--- src/rtl/my_axi4_lite_pkg.sv ---
// Shared response codes and FSM state types for the AXI4-Lite register slave.
package my_axi4_lite_pkg;

  localparam logic [1:0] RESP_OKAY   = 2'b00;
  localparam logic [1:0] RESP_SLVERR = 2'b10;

  typedef enum logic {
    W_IDLE,
    W_RESP
  } wstate_e;

  typedef enum logic {
    R_IDLE,
    R_DATA
  } rstate_e;

endpackage

--- src/rtl/my_axi4_lite_addr_decode.sv ---
// Combinational address decode: byte address -> register index and range flag.
module my_axi4_lite_addr_decode #(
  parameter int unsigned           ADDR_WIDTH = 32,
  parameter int unsigned           DATA_WIDTH = 32,
  parameter int unsigned           REG_NUM    = 16,
  parameter logic [ADDR_WIDTH-1:0] BASE_ADDR  = 'h1000_0000
) (
  input  logic [ADDR_WIDTH-1:0]      addr_i,
  output logic [$clog2(REG_NUM)-1:0] idx_o,
  output logic                       in_range_o
);

  localparam int unsigned           LSB  = $clog2(DATA_WIDTH / 8);
  localparam logic [ADDR_WIDTH:0]   SPAN = (ADDR_WIDTH + 1)'(REG_NUM * (DATA_WIDTH / 8));

  logic [ADDR_WIDTH:0] offset;

  // One extra bit keeps addresses below BASE_ADDR from wrapping into range.
  always_comb begin
    offset     = {1'b0, addr_i} - {1'b0, BASE_ADDR};
    in_range_o = !offset[ADDR_WIDTH] && (offset < SPAN);
    idx_o      = offset[LSB +: $clog2(REG_NUM)];
  end

endmodule

--- src/rtl/my_axi4_lite_slave.sv ---
// AXI4-Lite slave exposing REG_NUM byte-writable registers with a write-strobe pulse.
module my_axi4_lite_slave
  import my_axi4_lite_pkg::*;
#(
  parameter int unsigned           ADDR_WIDTH = 32,
  parameter int unsigned           DATA_WIDTH = 32,
  parameter int unsigned           REG_NUM    = 16,
  parameter logic [ADDR_WIDTH-1:0] BASE_ADDR  = 'h1000_0000
) (
  input  logic                          s_axi_aclk,
  input  logic                          s_axi_areset,
  input  logic [ADDR_WIDTH-1:0]         s_axi_awaddr,
  input  logic [2:0]                    s_axi_awprot,
  input  logic                          s_axi_awvalid,
  output logic                          s_axi_awready,
  input  logic [DATA_WIDTH-1:0]         s_axi_wdata,
  input  logic [DATA_WIDTH/8-1:0]       s_axi_wstrb,
  input  logic                          s_axi_wvalid,
  output logic                          s_axi_wready,
  output logic [1:0]                    s_axi_bresp,
  output logic                          s_axi_bvalid,
  input  logic                          s_axi_bready,
  input  logic [ADDR_WIDTH-1:0]         s_axi_araddr,
  input  logic [2:0]                    s_axi_arprot,
  input  logic                          s_axi_arvalid,
  output logic                          s_axi_arready,
  output logic [DATA_WIDTH-1:0]         s_axi_rdata,
  output logic [1:0]                    s_axi_rresp,
  output logic                          s_axi_rvalid,
  input  logic                          s_axi_rready,
  output logic [REG_NUM*DATA_WIDTH-1:0] reg_out,
  output logic                          wr_pulse,
  output logic [$clog2(REG_NUM)-1:0]    wr_index
);

  localparam int unsigned STRB_W = DATA_WIDTH / 8;
  localparam int unsigned IDX_W  = $clog2(REG_NUM);

  wstate_e               wstate_q;
  rstate_e               rstate_q;
  logic [DATA_WIDTH-1:0] regs_q [REG_NUM];
  logic                  aw_done_q, w_done_q, aw_ok_q;
  logic [IDX_W-1:0]      aw_idx_q;
  logic [DATA_WIDTH-1:0] wdata_q;
  logic [STRB_W-1:0]     wstrb_q;
  logic                  awready_q, wready_q, bvalid_q;
  logic [1:0]            bresp_q;
  logic                  wr_pulse_q;
  logic [IDX_W-1:0]      wr_index_q;
  logic                  arready_q, rvalid_q;
  logic [1:0]            rresp_q;
  logic [DATA_WIDTH-1:0] rdata_q;

  logic [IDX_W-1:0]      aw_idx, ar_idx;
  logic                  aw_in_range, ar_in_range;
  logic                  unused_prot;

  assign unused_prot = ^{s_axi_awprot, s_axi_arprot};

  my_axi4_lite_addr_decode #(
    .ADDR_WIDTH (ADDR_WIDTH),
    .DATA_WIDTH (DATA_WIDTH),
    .REG_NUM    (REG_NUM),
    .BASE_ADDR  (BASE_ADDR)
  ) u_aw_decode (
    .addr_i     (s_axi_awaddr),
    .idx_o      (aw_idx),
    .in_range_o (aw_in_range)
  );

  my_axi4_lite_addr_decode #(
    .ADDR_WIDTH (ADDR_WIDTH),
    .DATA_WIDTH (DATA_WIDTH),
    .REG_NUM    (REG_NUM),
    .BASE_ADDR  (BASE_ADDR)
  ) u_ar_decode (
    .addr_i     (s_axi_araddr),
    .idx_o      (ar_idx),
    .in_range_o (ar_in_range)
  );

  // Write FSM: latch AW and W independently, commit once both are held, then respond.
  always_ff @(posedge s_axi_aclk or posedge s_axi_areset) begin
    if (s_axi_areset) begin
      wstate_q   <= W_IDLE;
      aw_done_q  <= 1'b0;
      w_done_q   <= 1'b0;
      aw_ok_q    <= 1'b0;
      aw_idx_q   <= '0;
      wdata_q    <= '0;
      wstrb_q    <= '0;
      awready_q  <= 1'b1;
      wready_q   <= 1'b1;
      bvalid_q   <= 1'b0;
      bresp_q    <= RESP_OKAY;
      wr_pulse_q <= 1'b0;
      wr_index_q <= '0;
      for (int unsigned i = 0; i < REG_NUM; i++) regs_q[i] <= '0;
    end else begin
      wr_pulse_q <= 1'b0;
      unique case (wstate_q)
        W_IDLE: begin
          if (aw_done_q && w_done_q) begin
            if (aw_ok_q) begin
              for (int unsigned b = 0; b < STRB_W; b++) begin
                if (wstrb_q[b]) regs_q[aw_idx_q][8*b +: 8] <= wdata_q[8*b +: 8];
              end
              wr_pulse_q <= 1'b1;
              wr_index_q <= aw_idx_q;
              bresp_q    <= RESP_OKAY;
            end else begin
              bresp_q    <= RESP_SLVERR;
            end
            bvalid_q <= 1'b1;
            wstate_q <= W_RESP;
          end else begin
            if (s_axi_awvalid && awready_q) begin
              aw_done_q <= 1'b1;
              awready_q <= 1'b0;
              aw_idx_q  <= aw_idx;
              aw_ok_q   <= aw_in_range;
            end
            if (s_axi_wvalid && wready_q) begin
              w_done_q <= 1'b1;
              wready_q <= 1'b0;
              wdata_q  <= s_axi_wdata;
              wstrb_q  <= s_axi_wstrb;
            end
          end
        end
        W_RESP: begin
          if (s_axi_bready) begin
            bvalid_q  <= 1'b0;
            aw_done_q <= 1'b0;
            w_done_q  <= 1'b0;
            awready_q <= 1'b1;
            wready_q  <= 1'b1;
            wstate_q  <= W_IDLE;
          end
        end
      endcase
    end
  end

  // Read FSM: sample the register at the AR handshake edge and hold until accepted.
  always_ff @(posedge s_axi_aclk or posedge s_axi_areset) begin
    if (s_axi_areset) begin
      rstate_q  <= R_IDLE;
      arready_q <= 1'b1;
      rvalid_q  <= 1'b0;
      rresp_q   <= RESP_OKAY;
      rdata_q   <= '0;
    end else begin
      unique case (rstate_q)
        R_IDLE: begin
          if (s_axi_arvalid && arready_q) begin
            rdata_q   <= ar_in_range ? regs_q[ar_idx] : '0;
            rresp_q   <= ar_in_range ? RESP_OKAY : RESP_SLVERR;
            rvalid_q  <= 1'b1;
            arready_q <= 1'b0;
            rstate_q  <= R_DATA;
          end
        end
        R_DATA: begin
          if (s_axi_rready) begin
            rvalid_q  <= 1'b0;
            arready_q <= 1'b1;
            rstate_q  <= R_IDLE;
          end
        end
      endcase
    end
  end

  // Flatten the register file onto the reg_out bus.
  always_comb begin
    reg_out = '0;
    for (int unsigned i = 0; i < REG_NUM; i++) reg_out[i*DATA_WIDTH +: DATA_WIDTH] = regs_q[i];
  end

  assign s_axi_awready = awready_q;
  assign s_axi_wready  = wready_q;
  assign s_axi_bvalid  = bvalid_q;
  assign s_axi_bresp   = bresp_q;
  assign s_axi_arready = arready_q;
  assign s_axi_rvalid  = rvalid_q;
  assign s_axi_rresp   = rresp_q;
  assign s_axi_rdata   = rdata_q;
  assign wr_pulse      = wr_pulse_q;
  assign wr_index      = wr_index_q;

endmodule

--- config.mk ---
export PLATFORM = asap7
export DESIGN_NAME = my_axi4_lite_slave
export DESIGN_NICKNAME = d
export VERILOG_FILES = /design/src/rtl/my_axi4_lite_pkg.sv /design/src/rtl/my_axi4_lite_addr_decode.sv /design/src/rtl/my_axi4_lite_slave.sv
export SDC_FILE = /design/constraint.sdc
export NUM_CORES = 1
export LEC_CHECK = 0
export ABC_AREA = 1
export BUFFER_PORTS_ARGS = -buffer_cell BUFx2_ASAP7_75t_R
export CORE_MARGIN = 1
export CORE_UTILIZATION = 59
export CORNER = TC
export CTS_BUF_LIST = BUFx4_ASAP7_75t_R BUFx8_ASAP7_75t_R
export CTS_CLUSTER_DIAMETER = 30
export DETAILED_ROUTE_END_ITERATION = 10
export HOLD_SLACK_MARGIN = 3.0
export PLACE_DENSITY = 0.82
export REMOVE_ABC_BUFFERS = 1
export SETUP_SLACK_MARGIN = 50.0
export SLEW_MARGIN = 20
export SYNTH_ARGS = -nofsm -noshare
export SYNTH_HDL_FRONTEND = slang
export SYNTH_SLANG_ARGS = --single-unit
--- constraint.sdc ---
# times in ps, capacitances in fF
create_clock -name s_axi_aclk -period 3840 [get_ports s_axi_aclk]
set_input_delay 960 -clock s_axi_aclk [delete_from_list [all_inputs] [get_ports s_axi_aclk]]
set_output_delay 960 -clock s_axi_aclk [all_outputs]
set_load 1 [all_outputs]
==> metrics.cfg, run 1 <==
[run_status]
outcome = finished clean

[sta]
fin_tns_setup_ps = 0
slew_violations = 0
max_freq_mhz = 728
relSlewSlack = 0.192
setup_viol = 0
clock_skew_ps = 8.59
worst_slack_ps = 2467
worst_slew_pin_slew_ps = 258
fin_crit_ps = 1373
rsz0062_at_grt = no
min_period_over_period = 0.358
finalHoldViolCount = 0

[drt]
wirelength_mm = 13.4
vias_per_cell = 7.43
ant_nets = 0
drtPass1Iterations = 6
via_count = 37500
route.detailed.drc = 0
drt_iter0_drc = 775
wl_per_cell_um = 2.65

[logic_synthesis]
synth-seq-cells = 601
yosys.area.top_type = DFFASRHQNx1
synth_comb_area_leader = compound AO/OA/AOI/OAI gates
synth.yosys.seq_area_share = 0.453
synth_area_per_cell_um2 = 0.139
synth-simple-area-share = 0.183
synth_fa_ha_area_frac = 0
postSynthCellCount = 3615
synth_top_area_share = 0.453
synth.area.top_cells = DFFASRHQNx1 45%, OAI21x1 15%, NAND2x1 9.8%, INVx1 4.9%, AO21x1 4.8%
syn_area_um2 = 503
ys_async_sr_fraction = 1.00
ys_warn_count = 1
synth-main-ff-cell = DFFASRHQNx1
synth_xor_area_frac = 0
synth_compound_area_frac = 0.258
synth.distinct_cells = 32

[clocking]
cts_buffers = 74
cts_setup_buffers = 0
cts-root-buf = BUFx8
cts_max_level = 3
cts.clk_slew.worst_paths_ps = 16
cts_buffer_depth = 3
clk_latency_ps = 95
postCtsHoldBufs = 0
cts.repair.resized = 0
cts_tree = built
cts_sinks = 601

[die]
die_w_um = 31.2
io_pins = 671
core-area_um2 = 842
start_util = 0.597
die_y_um = 31.2
dieArea_um2 = 973
rows = 107

[place]
dp.cells = 4912
placed_area_um2 = 561
place_congestion = 0.595
dp_hpwl_mm = 9.42
io_buffers = 658
preCtsSetupSlack_ps = 2388

[grt]
grt_max_degree = 143
use_m3 = 0.335
top_usage_layer = M2
grt_util_m4 = 0.0572
grt_pass1_wl_mm = 19.5
m2_usage = 0.370
track_usage = 0.162
grt_pass1_vias = 32900
grt_overflow = 0

[worst_setup_path]
cp.required_ps = 3952
cp.arrival_ps = 1486
worstSetupPathType = in -> async
crit_fanout = 93
cp-end-kind = asynchronous set/reset pin
start_kind = primary input

[layout]
drive_gt1_frac = 0.229
diodes = 0
nFillCells = 4509
nets = 4838
area_delta_synth_final_pct = 15.9
design_area_um2 = 583
final_cells = 5046

[min_path]
hold_path_class = reg -> reg

[pwr]
powerDensity_nw_per_um2 = 785
finalPower_mw = 0.457
ir_worst_vdd_mv = 0.324
p_leak_nw = 446

[job]
drv_cap = 0

## per-layer routing
metal	wire, um	part of all wire	vias to the layer above
M1	-	-	13000
M6	3	0.00022	2
M3	6580	0.49	3504
M5	477	0.036	6
M2	4000	0.30	20500
M4	2300	0.17	524
M7	5	0.00037	-
## flip-flops by register name (all words and copies together), names as in the netlist, 4 cells and up
| name | flops |
|---|---|
| reg_out | 512 |
| wstrb_q | 4 |
| wdata_q | 32 |
| aw_idx_q | 4 |
| wr_index | 4 |
| s_axi_rdata | 32 |
## worst max-delay path, stage by stage
cell and delay (ps):
BUFx2 19, INVx4 53, BUFx10 62, BUFx6f 72, BUFx3 110, BUFx3 115
## final timing paths
path	startpoint	end	slack (ps)	depth (start not counted)
hold / removal	reg_out[28]$_DFFE_PP0P_	reg_out[28]$_DFFE_PP0P_	56	1
setup / recovery	s_axi_areset	reg_out[443]$_DFFE_PP0P_	2467	6
min in group asynchronous	s_axi_areset	wdata_q[14]$_DFFE_PP0P_	890	2
max in group s_axi_aclk	s_axi_araddr[2]	s_axi_rdata[2]$_DFFE_PP0P_	2523	8
setup reg to reg	wstate_q$_DFF_PP0_	reg_out[132]$_DFFE_PP0P_	3288	7
hold reg to reg	reg_out[28]$_DFFE_PP0P_	reg_out[28]$_DFFE_PP0P_	56	1
## synth_stat cells, types with 4 or more instances
cell type and count:
NAND2x1 565, OR3x1 24, BUFx3 20, AOI211x1 32
AOI21x1 65, INVx1 563, NAND3x1 4, AND2x2 12
BUFx6f 20, AO21x1 273, AND3x1 43, OR4x1 6
INVx2 24, DFFASRHQNx1 601, BUFx2 178, BUFx12f 34
NAND2x2 56, NAND3x2 5, NOR2x1 254, OAI21x1 651
OA21x2 162, NOR2x2 7
## layout by cell type (no fill, tap or decap), drive strengths merged
cell and count:
AND2 12, AND3 46, AND4 1, AO21 273, AO31 1, AOI21 65, AOI211 32, BUF 807
DFFASRHQN 601, INV 599, NAND2 621, NAND3 9, NOR2 261, NOR3 3, OA21 162, OAI21 651
OR2 1, OR3 24, OR4 6, TIEHI 601, TIELO 2
## through the flow
stage	hold slack [ps]	utilization
after floorplan	54.8	-
after global placement	56.1	0.666
after detailed placement	56.7	0.666
after CTS	56.4	0.689
after global routing	56.9	0.691
final	56.5	0.691
## kinds of logic (layout without fill, tap and decap cells)
kind of cell / after synthesis / count (layout)
compound gates: 1184 / 1184
buf+inv: 844 / 1406
flops: 601 / 601
other cells: 2 / 603
simple gates: 984 / 984
## final cells by class
class	count	area (um^2)	share of cell area
clock buffers	118	18.8	0.0323
well taps	268	7.81	0.0134
inverters	588	26.3	0.0452
multi-input cells	2168	222	0.380
tie cells	603	26.4	0.0453
clock inverters	11	0.758	0.00130
flip-flops and latches	601	228	0.391
repair buffers	689	53.1	0.0912
## power by group
group | internal (mW) | total, mW | switching [mW]
Combinational | 0.0405 | 0.110 | 0.0687
Sequential | 0.137 | 0.185 | 0.0485
Clock | 0.0938 | 0.162 | 0.0682
Total | 0.271 | 0.457 | 0.185
No activity file was read; power rests on OpenSTA's default activity.
==> inputs of run 2 (changes only) <==
--- a/config.mk
+++ b/config.mk
@@ -5,10 +5,10 @@
 export SDC_FILE = /design/constraint.sdc
 export NUM_CORES = 1
 export LEC_CHECK = 0
-export ABC_AREA = 1
+export ABC_AREA = 0
 export BUFFER_PORTS_ARGS = -buffer_cell BUFx2_ASAP7_75t_R
 export CORE_MARGIN = 1
-export CORE_UTILIZATION = 59
+export CORE_UTILIZATION = 58
 export CORNER = TC
 export CTS_BUF_LIST = BUFx4_ASAP7_75t_R BUFx8_ASAP7_75t_R
 export CTS_CLUSTER_DIAMETER = 30
==> constraint.sdc (replaced) <==
# times in ps, capacitances in fF
create_clock -name s_axi_aclk -period 1390 [get_ports s_axi_aclk]
set_input_delay 347.5 -clock s_axi_aclk [delete_from_list [all_inputs] [get_ports s_axi_aclk]]
set_output_delay 347.5 -clock s_axi_aclk [all_outputs]
set_load 1 [all_outputs]
==> metrics.cfg, run 2 <==
[run_status]
outcome = finished clean

[sta]
clock_skew_ps = 7.90
max_freq_mhz = 1230
slew_violations = 0
fin_hold_ws_ps = 56.2
worst_slew_pin_slew_ps = 272
finalHoldViolCount = 0
setup_viol = 0
rsz0062_at_grt = no
fin_crit_ps = 810
fin_tns_setup_ps = 0
min_period_over_period = 0.583
worst_slack_ps = 580
relSlewSlack = 0.150

[place]
preCtsSetupSlack_ps = 505
placed_area_um2 = 524
io_buffers = 658
dp_hpwl_mm = 9.05
place_congestion = 0.583

[clocking]
postCtsHoldBufs = 0
cts.clk_slew.worst_paths_ps = 15
cts_tree = built
cts.repair.resized = 0
cts_buffers = 73
cts_max_level = 3
cts_buffer_depth = 3
cts_setup_buffers = 0
clk_latency_ps = 93
cts_sinks = 601
cts-root-buf = BUFx8

[pwr]
ir_worst_vdd_mv = 1.02
finalPower_mw = 1.59
p_leak_nw = 435
powerDensity_nw_per_um2 = 2920

[layout]
nets = 4534
area_delta_synth_final_pct = 18.1
drive_gt1_frac = 0.386
design_area_um2 = 546
nFillCells = 4250
final_common_cell = NAND2x1
diodes = 0
largest_register_ffs = 512
final_cell_mix = 809 x NAND2x1, 657 x BUFx2, 601 x DFFASRHQNx1, 601 x TIEHIx1, 590 x OA21x2

[worst_setup_path]
r2r_end = wdata_q[19]$_DFFE_PP0P_
timing.reg2reg.worst_path_depth = 5
path_cells = BUFx2, BUFx3, NOR2x1, BUFx3, OA211x2, OR5x1, AO32x1
start_kind = primary input
path_delay_family = buffers and inverters
cp.arrival_ps = 891
crit_buf_inv = 3
crit_start = s_axi_araddr[3]
cpMostUsedCell = BUFx3
worstSetupPathType = in -> reg
max_stage_delay_ps = 128
crit_slowest_cell = NOR2x1
crit_end = s_axi_rdata[2]$_DFFE_PP0P_
cp-end-kind = flop
worstReg2RegStart = aw_done_q$_DFFE_PP0P_
crit_fanout = 43
rrSetupSlack_ps = 999
cp.required_ps = 1471
cp.depth = 7

[grt]
grt_pass1_wl_mm = 18.5
grt_max_degree = 132
track_usage = 0.164
grt_overflow = 0
grt_pass1_vias = 31000

[drt]
wl_per_cell_um = 2.71
vias_per_cell = 7.60
via_count = 36000
ant_nets = 0
drtPass1Iterations = 6
route.detailed.drc = 0
wirelength_mm = 12.8
drt_iter0_drc = 961

[logic_synthesis]
ys_async_sr_fraction = 1.00
synth.area.top_cells = DFFASRHQNx1 49%, NAND2x1 15%, OA21x2 13%, OA211x2 6.5%, INVx1 5.4%
synth_top_area_share = 0.493
ys_warn_count = 1
post-synth-top-count-cell = NAND2x1
synth-main-ff-cell = DFFASRHQNx1
synth.distinct_cells = 27
yosys.area.top_type = DFFASRHQNx1
postSynthCellCount = 3309
synth_commonest_cells = 809 x NAND2x1, 601 x DFFASRHQNx1, 590 x OA21x2
synth-seq-cells = 601
synth_area_per_cell_um2 = 0.140
synth.yosys.seq_area_share = 0.493
syn_area_um2 = 462

[die]
start_util = 0.584
core-area_um2 = 792
dieArea_um2 = 914
die_w_um = 30.2
rows = 104
die_y_um = 30.2
io_pins = 671

[min_path]
hold_path_class = reg -> reg

[job]
drv_cap = 0

==> run 2: changes by cell type after synthesis, sizes merged, moves of 36 or more <==
cell and delta:
OAI21 -647, OA21 +428, AO21 -269, OA211 +256, NOR2 -192, NAND2 +188
AOI21 -62, OR4 +50, AND3 -46, OR5 +36
==> run 2: routing by layer <==
metal / track usage / share of wire / wire (um)
M5: 0.0367 / 0.035 / 450
M4: 0.0682 / 0.18 / 2310
M3: 0.331 / 0.48 / 6180
M6: 0 / 0.00062 / 8
M7: 0 / 0 / 0
M2: 0.370 / 0.30 / 3860
==> run 2: cell families after synthesis <==
group                  Yosys count  share of synthesized area
AO/OA/AOI/OAI                  889                      0.205
buffers and inverters          821                      0.103
flip-flops                     601                      0.493
other                            2                   0.000189
AND/OR/NAND/NOR                996                      0.199
==> run 2: worst min path at each step <==
stage / start / endpoint / slack, ps / depth (start not counted)
6_report: rstate_q$_DFF_PP0_ / rstate_q$_DFF_PP0_ / 56 / 1
5_1_grt: rstate_q$_DFF_PP0_ / rstate_q$_DFF_PP0_ / 58 / 1
4_1_cts: rstate_q$_DFF_PP0_ / rstate_q$_DFF_PP0_ / 57 / 1
3_5_place_dp: rstate_q$_DFF_PP0_ / rstate_q$_DFF_PP0_ / 57 / 1
3_3_place_gp: rstate_q$_DFF_PP0_ / rstate_q$_DFF_PP0_ / 56 / 1
2_1_floorplan: rstate_q$_DFF_PP0_ / rstate_q$_DFF_PP0_ / 55 / 1
==> run 2: area by class of cell <==
type | instances | area [um^2] | area share
inverters | 571 | 25.1 | 0.0460
well taps | 261 | 7.61 | 0.0139
clock inverters | 13 | 0.889 | 0.00163
flip-flops and latches | 601 | 228 | 0.417
multi-input cells | 1885 | 187 | 0.342
clock buffers | 114 | 18.3 | 0.0336
repair buffers | 686 | 52.9 | 0.0968
tie cells | 603 | 26.4 | 0.0483
==> run 2: power by group <==
part	total [mW]	internal (mW)	leakage, nW	switching (mW)
Sequential	0.669	0.513	88.5	0.155
Clock	0.441	0.253	25.5	0.188
Combinational	0.485	0.237	321	0.247
Total	1.59	1.00	435	0.590
==> run 2: metrics by stage <==
step                cells   util
floorplan            3660      -
finish               4734  0.690
CTS                  4728  0.687
global placement     4601  0.662
detailed placement   4601  0.662
global route         4734  0.690
==> run 2: worst reg2reg max path: stages (launching register included) <==
cell	delay (ps)
DFFASRHQNx1	70
OA21x2	39
NAND2x1	17
OR2x2	72
BUFx3	97
OA21x2	73
==> inputs of run 3 (changes only) <==
==> constraint.sdc (replaced) <==
# times in ps, capacitances in fF
create_clock -name s_axi_aclk -period 760 [get_ports s_axi_aclk]
set_input_delay 190 -clock s_axi_aclk [delete_from_list [all_inputs] [get_ports s_axi_aclk]]
set_output_delay 190 -clock s_axi_aclk [all_outputs]
set_load 1 [all_outputs]
==> metrics.cfg, run 3 (same netlist as run 2, synthesis figures left out) <==
[worst_setup_path]
crit_fanout = 57
worstReg2RegStart = aw_done_q$_DFFE_PP0P_
worstSetupPathType = in -> reg
crit_start = s_axi_araddr[3]
cp-end-kind = flop
cp.required_ps = 841
start_kind = primary input
cp.arrival_ps = 564

[die]
io_pins = 671
die_w_um = 30.2
start_util = 0.584
rows = 104
core-area_um2 = 792
die_y_um = 30.2
dieArea_um2 = 914

[drt]
wirelength_mm = 12.8
via_count = 35900
ant_nets = 0
vias_per_cell = 7.59
drt_iter0_drc = 892
route.detailed.drc = 0
wl_per_cell_um = 2.72
drtPass1Iterations = 4

[layout]
area_delta_synth_final_pct = 17.5
final_cell_mix = 809 x NAND2x1, 657 x BUFx2, 601 x DFFASRHQNx1, 601 x TIEHIx1, 590 x OA21x2
design_area_um2 = 543
nets = 4533
largest_register_ffs = 512
diodes = 0
drive_gt1_frac = 0.385
final_common_cell = NAND2x1

[min_path]
hold_path_class = reg -> reg
hold_start = rstate_q$_DFF_PP0_

[place]
dp_hpwl_mm = 9.09
place_congestion = 0.587
placed_area_um2 = 525
io_buffers = 658

[clocking]
postCtsHoldBufs = 0
cts-root-buf = BUFx8
cts_max_level = 3
cts_buffers = 72
cts_buffer_depth = 3
cts.clk_slew.worst_paths_ps = 15
cts_tree = built
clk_latency_ps = 92
cts.repair.resized = 0
cts_setup_buffers = 0
cts_sinks = 601

[sta]
fin_crit_ps = 483
max_freq_mhz = 2070
min_period_over_period = 0.636
fin_hold_ws_ps = 57.2
slew_violations = 0
clock_skew_ps = 7.36
rsz0062_at_grt = no
finalHoldViolCount = 0
relSlewSlack = 0.212
worst_slew_pin_slew_ps = 252
setup_viol = 0

[run_status]
outcome = finished clean

[pwr]
powerDensity_nw_per_um2 = 5330
p_clk_frac = 0.272
seqPwrFrac = 0.423
ir_worst_vdd_mv = 1.91
intPower_mw = 1.82
power_frac_comb = 0.306
power.switching_mw = 1.07
switching_share = 0.370
p_leak_nw = 431

[grt]
grt_overflow = 0
grt_pass1_vias = 30700
top_usage_layer = M2
use_m3 = 0.330
grt_pass1_wl_mm = 18.5
grt_util_m4 = 0.0669
grt_max_degree = 100
m2_usage = 0.367
track_usage = 0.164

[job]
drv_cap = 0

-- run 3: final timing paths --
path | slack, ps | depth (start not counted) | endpoint
hold / removal | 57 | 1 | rstate_q$_DFF_PP0_
setup / recovery | 277 | 6 | s_axi_rdata[20]$_DFFE_PP0P_
min in group asynchronous | 122 | 2 | reg_out[281]$_DFFE_PP0P_
setup reg to reg | 385 | 5 | reg_out[294]$_DFFE_PP0P_
hold reg to reg | 57 | 1 | rstate_q$_DFF_PP0_
max in group asynchronous | 435 | 3 | reg_out[286]$_DFFE_PP0P_
-- run 3: routing by layer --
layer / vias up / wire [um]
M7: - / 0
M6: 0 / 13
M5: 20 / 547
M4: 574 / 2350
M3: 3653 / 6140
M2: 19400 / 3790
M1: 12200 / -
-- run 3: power groups by stage --
stage                     registers (mW)  logic (mW)  clock network [mW]
after global placement              1.23       0.869                   0
after floorplan                     1.20       0.564                   0
after global routing                1.24       0.924               0.816
after CTS                           1.22       0.881               0.782
final                               1.22       0.885               0.786
after detailed placement            1.24       0.877                   0
-- run 3: area by class of cell --
type	instances	area, um^2
timing repair buffer	686	51.2
tie	603	26.4
clock buffer	114	18.1
clock inverter	4	0.292
fill	4205	248
tap	261	7.61
inverter	571	25.1
sequential	601	228
multi-input combinational	1885	187
-- run 3: worst max-delay path, cell delays in order --
cell and delay [ps]:
BUFx2 21, BUFx3 45, AND2x2 114, OA211x2 85
OR5x1 53, AO32x1 33
-- run 3: stage by stage --
step | cells | power [mW] | setup WS, ps | setup TNS (ps) | utilization
floorplan | 3660 | 1.76 | -1710 | -672360 | -
global placement | 4607 | 2.10 | 195 | 0 | 0.663
global route | 4725 | 2.98 | 274 | 0 | 0.687
detailed placement | 4607 | 2.11 | 191 | 0 | 0.663
CTS | 4725 | 2.89 | 285 | 0 | 0.687
finish | 4725 | 2.90 | 277 | 0 | 0.687
